File: config.mk
export PLATFORM = asap7
export DESIGN_NAME = uart_tx_fifo_rd
export DESIGN_NICKNAME = d
export VERILOG_FILES = /design/src/rtl/uart_pkg.sv /design/src/rtl/uart_baud_gen.sv /design/src/rtl/uart_tx_fifo_rd.sv
export SDC_FILE = /design/constraint.sdc
export NUM_CORES = 1
export LEC_CHECK = 0
export BUFFER_PORTS_ARGS = -buffer_cell BUFx2_ASAP7_75t_R
export CAP_MARGIN = 20
export CORE_ASPECT_RATIO = 1.1
export CORE_MARGIN = 1
export CORE_UTILIZATION = 45
export CORNER = TC
export DETAILED_ROUTE_END_ITERATION = 6
export PLACE_DENSITY = 0.79
export SYNTH_ARGS = -nofsm -noshare
export SYNTH_HDL_FRONTEND = slang
export SYNTH_SLANG_ARGS = --single-unit
File: constraint.sdc
# times in ps, capacitances in fF
create_clock -name clk -period 335 [get_ports clk]
set_input_delay 16.75 -clock clk [delete_from_list [all_inputs] [get_ports clk]]
set_output_delay 16.75 -clock clk [all_outputs]
set_load 1 [all_outputs]
File: src/rtl/uart_pkg.sv
// Shared types and constants for the UART transmit path.
// Holds the FSM state encoding and the stop-bit selector values used by uart_tx_fifo_rd.
package uart_pkg;

    typedef enum logic [2:0] {
        IDLE,
        START,
        DATA,
        PARITY,
        STOP
    } uart_tx_st_t;

    // Encoding of the stop_sel configuration input
    localparam logic STOP_1 = 1'b0;
    localparam logic STOP_2 = 1'b1;

    // Index of the final stop bit, counted from zero
    function automatic int last_stop_idx(input logic sel);
        return (sel == STOP_2) ? 1 : 0;
    endfunction

endpackage

File: src/rtl/uart_baud_gen.sv
// Bit-period timer: counts 0..comp and flags the last cycle of each bit.
// The divider is re-sampled only at bit boundaries, so a mid-bit change never truncates a bit.
module uart_baud_gen #(
    parameter int comp_w = 16
) (
    input  logic              clk,
    input  logic              rstn,
    input  logic              clr,
    input  logic [comp_w-1:0] comp,
    output logic              bit_end
);

    logic [comp_w-1:0] r_cnt;
    logic [comp_w-1:0] r_comp;

    assign bit_end = (r_cnt == r_comp) & ~clr;

    always_ff @(posedge clk) begin
        if (!rstn) begin
            r_cnt  <= '0;
            r_comp <= '0;
        end else if (clr || bit_end) begin
            r_cnt  <= '0;
            r_comp <= comp;
        end else begin
            r_cnt  <= r_cnt + 1'b1;
        end
    end

endmodule

File: src/rtl/uart_tx_fifo_rd.sv
// Reads a show-ahead TX fifo and serialises each word LSB-first as an 8N1/8N2 UART frame.
// Optional parity bit after the data bits is enabled by defining UART_TX_PARITY_EN.
module uart_tx_fifo_rd
    import uart_pkg::*;
#(
    parameter int data_w = 8,
    parameter int comp_w = 16
) (
    input  logic              clk,
    input  logic              rstn,
    input  logic              tr_en,
    input  logic [comp_w-1:0] comp,
    input  logic              stop_sel,
    input  logic              par_odd,
    input  logic              fifo_emp,
    input  logic [data_w-1:0] fifo_rd,
    output logic              fifo_re,
    output logic              tx,
    output logic              busy,
    output logic              tx_done
);

    localparam int BCW = $clog2(data_w + 1);
    localparam logic [BCW-1:0] LAST_BIT = BCW'(data_w - 1);

`ifdef UART_TX_PARITY_EN
    localparam uart_tx_st_t AFTER_DATA = PARITY;
    logic r_par;
`else
    localparam uart_tx_st_t AFTER_DATA = STOP;
    logic w_unused_par;
    assign w_unused_par = par_odd;
`endif

    uart_tx_st_t       r_st;
    uart_tx_st_t       w_st_next;
    logic [data_w-1:0] r_shift;
    logic [BCW-1:0]    r_bit_cnt;
    logic              r_stop_sel;
    logic              w_bit_end;
    logic              w_can_pop;
    logic              w_last_stop;
    logic              w_pop;
    logic              w_shift;
    logic              w_bcnt_inc;
    logic              w_bcnt_clr;

    uart_baud_gen #(
        .comp_w (comp_w)
    ) u_baud (
        .clk     (clk),
        .rstn    (rstn),
        .clr     (r_st == IDLE),
        .comp    (comp),
        .bit_end (w_bit_end)
    );

    // Gated by rstn so no word is lost while reset is held
    assign w_can_pop   = rstn & tr_en & ~fifo_emp;
    assign w_last_stop = (r_bit_cnt == BCW'(last_stop_idx(r_stop_sel)));

    always_comb begin
        w_st_next  = r_st;
        w_pop      = 1'b0;
        w_shift    = 1'b0;
        w_bcnt_inc = 1'b0;
        w_bcnt_clr = 1'b0;
        tx_done    = 1'b0;
        tx         = 1'b1;
        case (r_st)
            IDLE: begin
                if (w_can_pop) begin
                    w_pop     = 1'b1;
                    w_st_next = START;
                end
            end
            START: begin
                tx = 1'b0;
                if (w_bit_end) begin
                    w_bcnt_clr = 1'b1;
                    w_st_next  = DATA;
                end
            end
            DATA: begin
                tx = r_shift[0];
                if (w_bit_end) begin
                    w_shift = 1'b1;
                    if (r_bit_cnt == LAST_BIT) begin
                        w_bcnt_clr = 1'b1;
                        w_st_next  = AFTER_DATA;
                    end else begin
                        w_bcnt_inc = 1'b1;
                    end
                end
            end
`ifdef UART_TX_PARITY_EN
            PARITY: begin
                tx = r_par;
                if (w_bit_end) begin
                    w_bcnt_clr = 1'b1;
                    w_st_next  = STOP;
                end
            end
`endif
            STOP: begin
                if (w_bit_end) begin
                    if (w_last_stop) begin
                        tx_done    = 1'b1;
                        w_bcnt_clr = 1'b1;
                        // Chain straight into the next frame when a word is waiting
                        if (w_can_pop) begin
                            w_pop     = 1'b1;
                            w_st_next = START;
                        end else begin
                            w_st_next = IDLE;
                        end
                    end else begin
                        w_bcnt_inc = 1'b1;
                    end
                end
            end
            default: w_st_next = IDLE;
        endcase
    end

    assign fifo_re = w_pop;
    assign busy    = (r_st != IDLE);

    always_ff @(posedge clk) begin
        if (!rstn) begin
            r_st       <= IDLE;
            r_shift    <= '0;
            r_bit_cnt  <= '0;
            r_stop_sel <= STOP_1;
        end else begin
            r_st <= w_st_next;
            if (w_pop) begin
                r_shift    <= fifo_rd;
                r_stop_sel <= stop_sel;
            end else if (w_shift) begin
                r_shift    <= r_shift >> 1;
            end
            if (w_pop || w_bcnt_clr) begin
                r_bit_cnt <= '0;
            end else if (w_bcnt_inc) begin
                r_bit_cnt <= r_bit_cnt + 1'b1;
            end
        end
    end

`ifdef UART_TX_PARITY_EN
    always_ff @(posedge clk) begin
        if (!rstn) begin
            r_par <= 1'b0;
        end else if (w_pop) begin
            r_par <= (^fifo_rd) ^ par_odd;
        end
    end
`endif

endmodule

; Yosys cells after proc, flatten, opt, wreduce, memory -nomap -nowiden
; Index checks and enable logic that the tools add are counted.
[totals]
output_inout_bits = 4
input_bits = 30
mem_bits_rw = 0
mem_count = 0
ff_bits = 48
mem_bits_ro = 0
latch_bits = 0
[classes]
n_bitwise = 6
n_lt_le_gt_ge = 0
n_reduce_logical = 8
muxes = 29
n_eq_ne = 12
n_mul = 0
shifts = 0
div_mod_pow = 0
addsub = 2
[ops]
columns = cell, n
row1 = 3-bit two-way mux, 6
row2 = "16-bit by 1-bit adder with 16-bit output, second input constant", 1
row3 = 16-bit == test, 1
row4 = 1-bit two-way mux, 16
row5 = 8-bit two-way mux, 2
row6 = 3-bit one-hot mux with 4 select lines, 1
row7 = "2-bit by 1-bit != test with 1-bit output, second input constant", 3
row8 = "2-bit != test, second input constant", 3
row9 = 1-bit one-hot mux with 2 select lines, 3
row10 = 6-bit AND reduction, 1
row11 = "4-bit by 1-bit adder with 4-bit output, second input constant", 1
row12 = 4-bit by 1-bit == test with 1-bit output, 1
row13 = "4-bit by 3-bit == test with 1-bit output, second input constant", 1
row14 = 2-bit OR reduction, 2
row15 = 1-bit AND, 3
row16 = "3-bit by 1-bit == test with 1-bit output, second input constant", 1
row17 = "3-bit by 2-bit == test with 1-bit output, second input constant", 1
row18 = "3-bit == test, second input constant", 1
row19 = 3-bit zero test, 1
row20 = 1-bit NOT, 3
row21 = 1-bit one-hot mux with 3 select lines, 1
row22 = 3-bit nonzero test, 1
row23 = 1-bit logical OR, 2
row24 = 2-bit nonzero test, 1

; Longest topological paths before layout
; Gate-level depths: netlist of run 1.
[depth]
depth_word = 8
mapped_depth = 8
ltp_nobuf = 7

; Hierarchy
; A second synthesis of run 1 with hierarchy kept.
[unflattened]
cells_unflattened = 270
area_unflattened_um2 = 36.625
[modules_own_cells]
columns = mod, seq_area_each_um2, instances, area_per_inst_um2, cells_per_inst
row1 = uart_baud_gen, 9.331, 1, 22.409, 155
row2 = uart_tx_fifo_rd, 4.666, 1, 14.216, 115

; Least setup slack after synthesis of run 1
; OpenSTA, ideal clock, no wires.
[synth_timing]
path_type = reg2reg
startpoint = register u_baud.r_cnt[0]
endpoint = register u_baud.r_cnt[15]
arrival_ps = 317.9
stages_incl_launch_ff = 7
required_time_ps = 320.0
period_less_slack_ps = 332.9
path_slack_ps = 2.1
path_cell_list = DFFHQNx1 OR5x1 OR4x1 OR4x1 OR3x1 XOR2x2 AND2x4
[synth_between]
elab_chain_cells = 4
word_cells_on_any_way = 5
classes_between = 1 x add/sub / 1 x eq/ne / 1 x bitwise / 2 x reduce/logical
[synth_lines]
columns = item, line_no
row1 = "start, declared", uart_baud_gen.sv:13  ; logic [comp_w-1:0] r_cnt;
row2 = "start signal, assigned", uart_baud_gen.sv:26  ; r_cnt <= r_cnt + 1'b1;
row3 = "parallel branches: the longest is 4 deep, another holds 16-bit by 1-bit adder with 16-bit output", --
; Parallel ways; which one is timed is not known.
; A chain may end at the register's enable or synchronous reset.

; Final worst setup path of run 1
; Ends and elaborated chain as after synthesis.

==> results.cfg, run 1 <==
[worst_setup_path]
timing.critical_path.from = u_baud.r_cnt[0]
rr_worst_depth = 7
crit_path_end = u_baud.r_cnt[15]
slowest_delay_ps = 64
slowest_stage = DFFHQNx1
rr_startpoint = u_baud.r_cnt[0]
crit_chain = BUFx3, OR5x1, OR4x1, OR4x1, OR3x1, XOR2x2, AND2x4
crit_fanout = 5
cpMostUsedCell = OR4x1
r2r-end = u_baud.r_cnt[15]
cp.required_ps = 385
crit_path_end_kind = flip-flop
reg2reg_slack_ps = 6
critPathKind = flip-flop to flip-flop
crit_path_start_kind = flip-flop
crit_arrival_ps = 379

[floorplanning]
dieArea_um2 = 119.6
fp-row-count = 34
chipHeight_um = 11.37
io_pins = 34
coreArea_um2 = 77.83
initial_core_util = 0.4618
die_w_um = 10.52

[job]
maxCapViolCount = 0

[grt]
grt_pass1_wl_um = 1060
gr-total-overflow = 0
grt_max_degree = 31
grt_util_all_layers = 0.06678
grt_pass1_vias = 2541

[placement]
gp_congestion = 0.5423
port_buffers = 32
placed_cell_area_um2 = 40.79
dpl.cell_count = 367
dp_hpwl_um = 454.7
dp_slack_ps = 13.15

[route]
drc = 0
wl_per_cell_um = 1.495
drt_iter0_drc = 91
viasPerCell = 6.255
vias = 2677
drtPass1Iterations = 4
antenna_left = 0
drt_wl_total_um = 640

[timing]
period_share = 0.9834
slew_violations = 0
setup_ws_ps = 5.565
fin_skew_ps = 5.914
tns_ps = 0
hold_viol_final = 0
max_slew_margin = 0.6677
rsz0062_at_grt = no
final-setup-viol-count = 0
fmax_mhz = 3036
fin_crit_ps = 329.4
holdWs_ps = 6.259
worst_pin_slew_ps = 106.3

[logic_synthesis]
syn_inst = 264
synth_area_um2 = 35.94
syn_area_per_cell_um2 = 0.1361
synth-seq-area-share = 0.3895
ys_ff_latch = 48
ys_types = 29
yosys_warnings = 1
syn_nets = 294

[final_layout]
num-fill-cells = 371
antenna_cells = 0
post-route-util = 0.5882
nNetsFinal = 389
regArea_um2 = 14.00
syn_to_final_growth_pct = 27.38
multi_input_area_um2 = 20.54
layout_common_cells = BUFx2 (79), DFFHQNx1 (48), AND3x1 (31), NAND2x1 (31), BUFx3 (23)
mostFrequentLayoutCell = BUFx2
drive_gt1_frac = 0.5083
fin_area_um2 = 45.78
layout.cells.non_filler = 428

[min_path]
hold_path_class = input pin to flip-flop
hp-start = stop_sel

[cts]
cts_buffers = 5
cts_tree = done
cts.sinks = 48
insertion_delay_ps = 57
clk_pin_slew_ps = 43
cts_buffer_depth = 2
cts_root_buffer = BUFx2
h-tree-depth = 2

[power]
power_frac_comb = 0.472
p_leak_nw = 42.29
pwr-share-clk = 0.146
seqPwrFrac = 0.382
pwr_density_cell_nw_per_um2 = 14870
ir_drop_mv = 4.512
power.total_uw = 680.8
swShare = 0.3472
internal_power_uw = 444.4
p_switching_uw = 236.4

[status]
status = completed
==> worst max-delay path, delay by kind of cell, from the launching register on <==
kind | cells | cell delay, ps
XOR/XNOR | 1 | 37
flip-flops | 1 | 64
buffers and inverters | 1 | 28
AND/OR/NAND/NOR | 5 | 193
==> worst min path at each step <==
stage                                   to  slack (ps)  depth (start not counted)
after floorplan                 r_shift[4]          27                          1
after CTS                 u_baud.r_comp[0]         0.4                          3
after global routing            r_shift[3]           2                          4
final                           r_stop_sel           6                          3
after global placement          r_shift[0]          44                          2
after detailed placement        r_shift[4]          44                          2
==> Yosys cell counts <==
library cell,instances,area [um^2]
OA211x2,19,2.216
DFFHQNx1,48,14.00
OR4x1,7,0.7144
AND3x1,31,2.712
OR2x2,8,0.6998
OR5x1,1,0.1166
OAI21x1,3,0.3499
INVx2,1,0.05832
INVx1,14,0.6124
AND4x1,5,0.5103
AOI221x1,1,0.2041
OA21x2,5,0.5103
OA31x2,1,0.2187
AOI211x1,3,0.5249
AO21x1,5,0.4374
BUFx2,11,0.8019
OR3x1,9,0.7873
AO32x1,5,0.5832
XNOR2x2,5,0.8019
AND2x4,1,0.1458
NOR2x1,6,0.5249
AND5x1,1,0.1166
NOR3x1,1,0.1604
AO221x1,4,0.5832
XOR2x2,19,3.047
AOI21x1,2,0.2333
NAND2x1,32,2.799
AND2x2,15,1.312
NAND3x1,1,0.1604
==> routing by layer <==
layer	up-vias	wire length, um	global-route usage
M1	1118	-	-
M2	1425	255	0.1419
M3	114	324	0.1432
M4	20	48	0.02370
M5	0	11	0.01373
M6	0	0	0
M7	-	0	0
==> final cells by class <==
type                    instances  share of cell area
multi-input cells             190              0.4487
flip-flops and latches         48              0.3057
repair buffers                 99              0.1682
well taps                      68             0.04331
clock buffers                   8             0.01943
inverters                      15             0.01465
==> registers in the layout, indices dropped and copies added, names as in the netlist <==
register and count:
u_baud.r_comp 16, u_baud.r_cnt 16, r_st 3, r_stop_sel 1
r_bit_cnt 4, r_shift 8
==> power by group through the flow <==
stage,Sequential [mW],Combinational (mW),Clock [mW]
floorplan,0.271,0.249,0
global placement,0.272,0.298,0
detailed placement,0.272,0.301,0
CTS,0.261,0.317,0.100
global route,0.263,0.336,0.106
finish,0.260,0.321,0.0992
==> cell families (layout without fill, tap and decap cells) <==
family | Yosys count | in the layout | share of synthesized area
AO/OA/AOI/OAI | 48 | 48 | 0.1631
XOR/XNOR | 24 | 24 | 0.1071
buffers and inverters | 26 | 122 | 0.04097
flip-flops | 48 | 48 | 0.3895
AND/OR/NAND/NOR | 118 | 118 | 0.2994
==> timing repair <==
action,in CTS,in global routing
hold buffers,26,16
setup buffers,7,4
setup endpoints to repair,1,1
pin swaps,1,3
resized for setup,1,1
hold endpoints to repair,24,16
(Power assumes the default switching activity.)
==> run 2, diff against run 1 <==
- CORE_UTILIZATION: 45 -> 52
- PLACE_DENSITY: 0.79 -> 0.88
- clock period: 335 -> 300 ps (I/O delays scaled with it)
==> run 2 against run 1 <==
Net effect:
- the flow now finishes with violations (setup timing)
- cell count up 5.1%
- total power up 22%
- setup slack worse by 27 ps
- clock-buffer cell count down 1
- non-clock buffer count up 29
- register-to-register slack worse by 24 ps
- wire length up 27%
- critical path type is now flip-flop to output port
- largest cell class unchanged
- largest power group unchanged
==> results.cfg, run 2 (synthesis gave the netlist of run 1 again) <==
[timing]
fmax_mhz = 3107
period_share = 1.073
hold_viol_final = 0
tns_ps = -333.8
holdWs_ps = 1.478
rsz0062_at_grt = yes
max_slew_margin = 0.6667
setup_ws_ps = -21.85
slew_violations = 0
fin_skew_ps = 6.417
fin_crit_ps = 321.8
final-setup-viol-count = 33
worst_pin_slew_ps = 106.6

[placement]
port_buffers = 32
placed_cell_area_um2 = 41.99
dp_hpwl_um = 473.9
gp_congestion = 0.5478

[status]
violations = setup timing
status = finished, violations left

[grt]
gr-total-overflow = 0
grt_pass1_wl_um = 1216
grt_max_degree = 31
grt_util_all_layers = 0.08813
grt_pass1_vias = 2766

[job]
maxCapViolCount = 0

[final_layout]
fin_area_um2 = 48.64
antenna_cells = 0
regArea_um2 = 14.00
nNetsFinal = 418
num-fill-cells = 282
syn_to_final_growth_pct = 35.33
top_regs = u_baud.r_cnt x16, u_baud.r_comp x16, r_shift x8
post-route-util = 0.7371
mostFrequentLayoutCell = BUFx2
multi_input_area_um2 = 21.05
drive_gt1_frac = 0.5567
layout_common_cells = BUFx2 (80), BUFx3 (48), DFFHQNx1 (48)

[route]
antenna_left = 0
viasPerCell = 6.602
wl_per_cell_um = 1.807
vias = 2971
drtPass1Iterations = 4
drt_wl_total_um = 813
drc = 0
drt_iter0_drc = 61

[cts]
cts_root_buffer = BUFx2
clk_pin_slew_ps = 44
insertion_delay_ps = 58
h-tree-depth = 2
cts_buffers = 5
cts_tree = done
cts.sinks = 48
cts_buffer_depth = 2

[min_path]
hold_path_class = input pin to flip-flop

[worst_setup_path]
slowest_stage = DFFHQNx1
cp.required_ps = 285
critPathKind = flip-flop to output port
crit_path_start_kind = flip-flop
crit_path_end_kind = output port
crit_chain = XOR2x2, OR4x1, NOR2x2, AO32x1, NAND2x2, INVx2, BUFx3
crit_arrival_ps = 307
slowest_delay_ps = 71
crit_fanout = 3

[floorplanning]
dieArea_um2 = 106.4
chipHeight_um = 10.72
coreArea_um2 = 65.99
die_w_um = 9.926
io_pins = 34
initial_core_util = 0.5446
fp-row-count = 31

[power]
ir_drop_mv = 3.749
power.total_uw = 831.5
pwr_density_cell_nw_per_um2 = 17100
p_leak_nw = 48.28
run 2: cell types whose count changed in the layout (fill, tap and decap cells not counted), moves of 3 or more:
cell	before	now
AND2x2	15	12
AND2x4	1	4
BUFx3	23	48
BUFx6f	2	6
NAND2x1	31	27
NAND2x2	1	5
run 2: path summary, 6_finish.rpt:
check	start	to	slack, ps	cells after the start
setup / recovery	u_baud.r_cnt[8]	fifo_re	-22	7
hold / removal	comp[12]	u_baud.r_comp[12]	1	3
setup reg to reg	u_baud.r_cnt[4]	u_baud.r_cnt[14]	-19	8
hold reg to reg	r_shift[0]	r_shift[0]	70	2
run 2: layout make-up:
type | count | area share
repair buffers | 128 | 0.2152
flip-flops and latches | 48 | 0.2878
well taps | 62 | 0.03717
clock buffers | 7 | 0.01319
multi-input cells | 190 | 0.4329
inverters | 15 | 0.01379
run 2: metal layers:
layer | global-route usage | part of all wire | wire length [um]
M4 | 0.02110 | 0.081 | 66
M6 | 0 | 0 | 0
M5 | 0.01950 | 0.021 | 17
M7 | 0 | 0 | 0
M3 | 0.1987 | 0.54 | 442
M2 | 0.1835 | 0.35 | 286
run 2: power by group:
group	switching [mW]	internal (mW)
clock network	0.0604	0.0343
registers	0.0316	0.259
logic	0.207	0.239
total	0.299	0.533
run 2: worst max-delay path, delay by kind of cell, from the launching register on:
family	cells	cell delay, ps
AO/OA/AOI/OAI	1	38
XOR/XNOR	1	33
flip-flops	1	71
AND/OR/NAND/NOR	3	76
buffers and inverters	2	29
run 2: per-stage QoR:
| stage | instances | setup slack, ps |
|---|---|---|
| finish | 450 | -21.85 |
| global route | 450 | -28.39 |
| CTS | 434 | -19.09 |
| detailed placement | 374 | -7.551 |
| global placement | 374 | -3.626 |
| floorplan | 264 | -32.14 |
run 2: what timing repair did:
| action | in CTS | in global routing |
|---|---|---|
| gates resized for setup | 4 | 10 |
| endpoints found under the hold margin | 24 | 8 |
| pin swaps | 10 | 26 |
| cloned | 2 | 1 |
| setup buffers | 18 | 9 |
| hold buffers | 33 | 8 |
| endpoints found under the setup margin | 27 | 42 |
==> run 3, diff against run 2 <==
- CORE_UTILIZATION: 52 -> 50
- PLACE_DENSITY: 0.88 -> 0.83
- clock period: 300 -> 400 ps (I/O delays scaled with it)
==> run 3 against run 2 <==
Net effect:
- the flow now finishes without violations
- clock-buffer cell count fell by 1
- wire length shrank 24%
- total power down 33%
- via count fell by 12%
- core utilization down 11 points
- global-route usage down 1.8 points
- critical path depth grew 1
- register-to-register slack improved by 70 ps
- non-clock buffer count fell by 55
- critical endpoint unchanged
- highest routed layer unchanged
==> results.cfg, run 3 (synthesis gave the netlist of run 1 again) <==
[status]
status = completed

[route]
drtPass1Iterations = 4
vias = 2606
drc = 0
route.layer.m2.wl_um = 238
drt_wl_total_um = 617
routed.top_layer = M5
antenna_left = 0
viasPerCell = 6.548
wl_per_cell_um = 1.550
drt_iter0_drc = 52
wl_m3_um = 308
wl_m4_um = 52

[timing]
slew_violations = 0
final-setup-viol-count = 0
rsz0062_at_grt = no
fmax_mhz = 2612
setup_ws_ps = 17.20
tns_ps = 0
hold_viol_final = 0
fin_skew_ps = 7.394
fin_crit_ps = 382.8
period_share = 0.9570
worst_pin_slew_ps = 99.80
max_slew_margin = 0.6881

[floorplanning]
dieArea_um2 = 109.8
initial_core_util = 0.5170
fp-row-count = 32
chipHeight_um = 10.89
die_w_um = 10.08
coreArea_um2 = 69.52
io_pins = 34

[worst_setup_path]
crit_path_start_kind = flip-flop
cp.required_ps = 380
crit_fanout = 10
crit_path_end_kind = output port
critPathKind = flip-flop to output port
crit_arrival_ps = 363

[power]
power_frac_comb = 0.441
pwr-share-clk = 0.162
swShare = 0.3544
seqPwrFrac = 0.397
p_leak_nw = 38.12
p_switching_uw = 197.6
pwr_density_cell_nw_per_um2 = 12830
ir_drop_mv = 3.336
internal_power_uw = 359.8

[cts]
cts_buffers = 5
insertion_delay_ps = 59
clk_pin_slew_ps = 49
cts.sinks = 48
cts_root_buffer = BUFx2
post-cts-setup-buffers = 0
h-tree-depth = 2
cts_tree = done
cts_buffer_depth = 2

[grt]
gr-total-overflow = 0
grt_pass1_wl_um = 1029
grt_util_all_layers = 0.06969
grt_pass1_vias = 2482
grt_max_degree = 32

[final_layout]
layout_common_cells = BUFx2 (73), DFFHQNx1 (48), NAND2x1 (32)
nNetsFinal = 363
antenna_cells = 0
multi_input_area_um2 = 20.47
mostFrequentLayoutCell = BUFx2
top_regs = u_baud.r_cnt x16, u_baud.r_comp x16, r_shift x8
regArea_um2 = 14.00
drive_gt1_frac = 0.4641
syn_to_final_growth_pct = 20.89
num-fill-cells = 348

[min_path]
hold_path_class = input pin to flip-flop

[placement]
dp_slack_ps = 53.69
dp_hpwl_um = 434
gp_congestion = 0.5611
port_buffers = 32

[job]
maxCapViolCount = 0
-- run 3: critical path, stage by stage, from the launching register on --
cell and delay (ps):
DFFHQNx1 63, BUFx3 28, XOR2x2 28, OR4x1 42, NOR2x1 17, AO32x1 56
NAND2x1 32, INVx2 15, BUFx2 20
-- run 3: final cells by class --
cell class                      count  area share
Multi-Input combinational cell    190      0.4711
Sequential cell                    48      0.3221
Timing Repair Buffer               73      0.1255
Tap cell                           64     0.04295
Clock buffer                        6     0.01846
Inverter                           15     0.01544
Clock inverter                      2    0.004362
-- run 3: path summary, 6_finish.rpt --
kind                            slack (ps)  cells after the start       startpoint                 to
worst max-delay path                    17                      8  u_baud.r_cnt[0]            fifo_re
worst min-delay path                     3                      3         comp[11]  u_baud.r_comp[11]
worst max register to register          51                      6  u_baud.r_cnt[3]   u_baud.r_cnt[15]
worst min register to register          70                      2       r_shift[0]         r_shift[0]
-- run 3: power by group through the flow --
stage / registers [mW] / logic, mW / clock network [mW]
after floorplan: 0.227 / 0.209 / 0
after global placement: 0.229 / 0.237 / 0
after detailed placement: 0.229 / 0.239 / 0
after CTS: 0.222 / 0.244 / 0.0909
after global routing: 0.224 / 0.257 / 0.0952
final: 0.221 / 0.246 / 0.0904
-- run 3: metrics by stage --
step	utilization	instances	total power, mW	hold slack (ps)	instance area (um^2)
final	0.6250	398	0.5574	2.978	43.45
after global routing	0.6250	398	0.5762	0.3961	43.45
after CTS	0.6145	388	0.5568	0.9624	42.72
after detailed placement	0.5730	354	0.4673	47.51	39.83
after global placement	0.5730	354	0.4661	47.60	39.83
after floorplan	-	264	0.4359	30.41	35.94
-- run 3: metal layers --
metal | global-route usage | up-vias
M7 | 0 | -
M6 | 0 | 0
M5 | 0.01914 | 0
M4 | 0.02488 | 18
M3 | 0.1428 | 129
M2 | 0.1521 | 1393
M1 | - | 1066
-- run 3: repair_timing --
item | 4_1_cts | 5_1_grt
gates resized for setup | 0 | 0
hold buffers | 26 | 10
hold endpoints to repair | 24 | 10
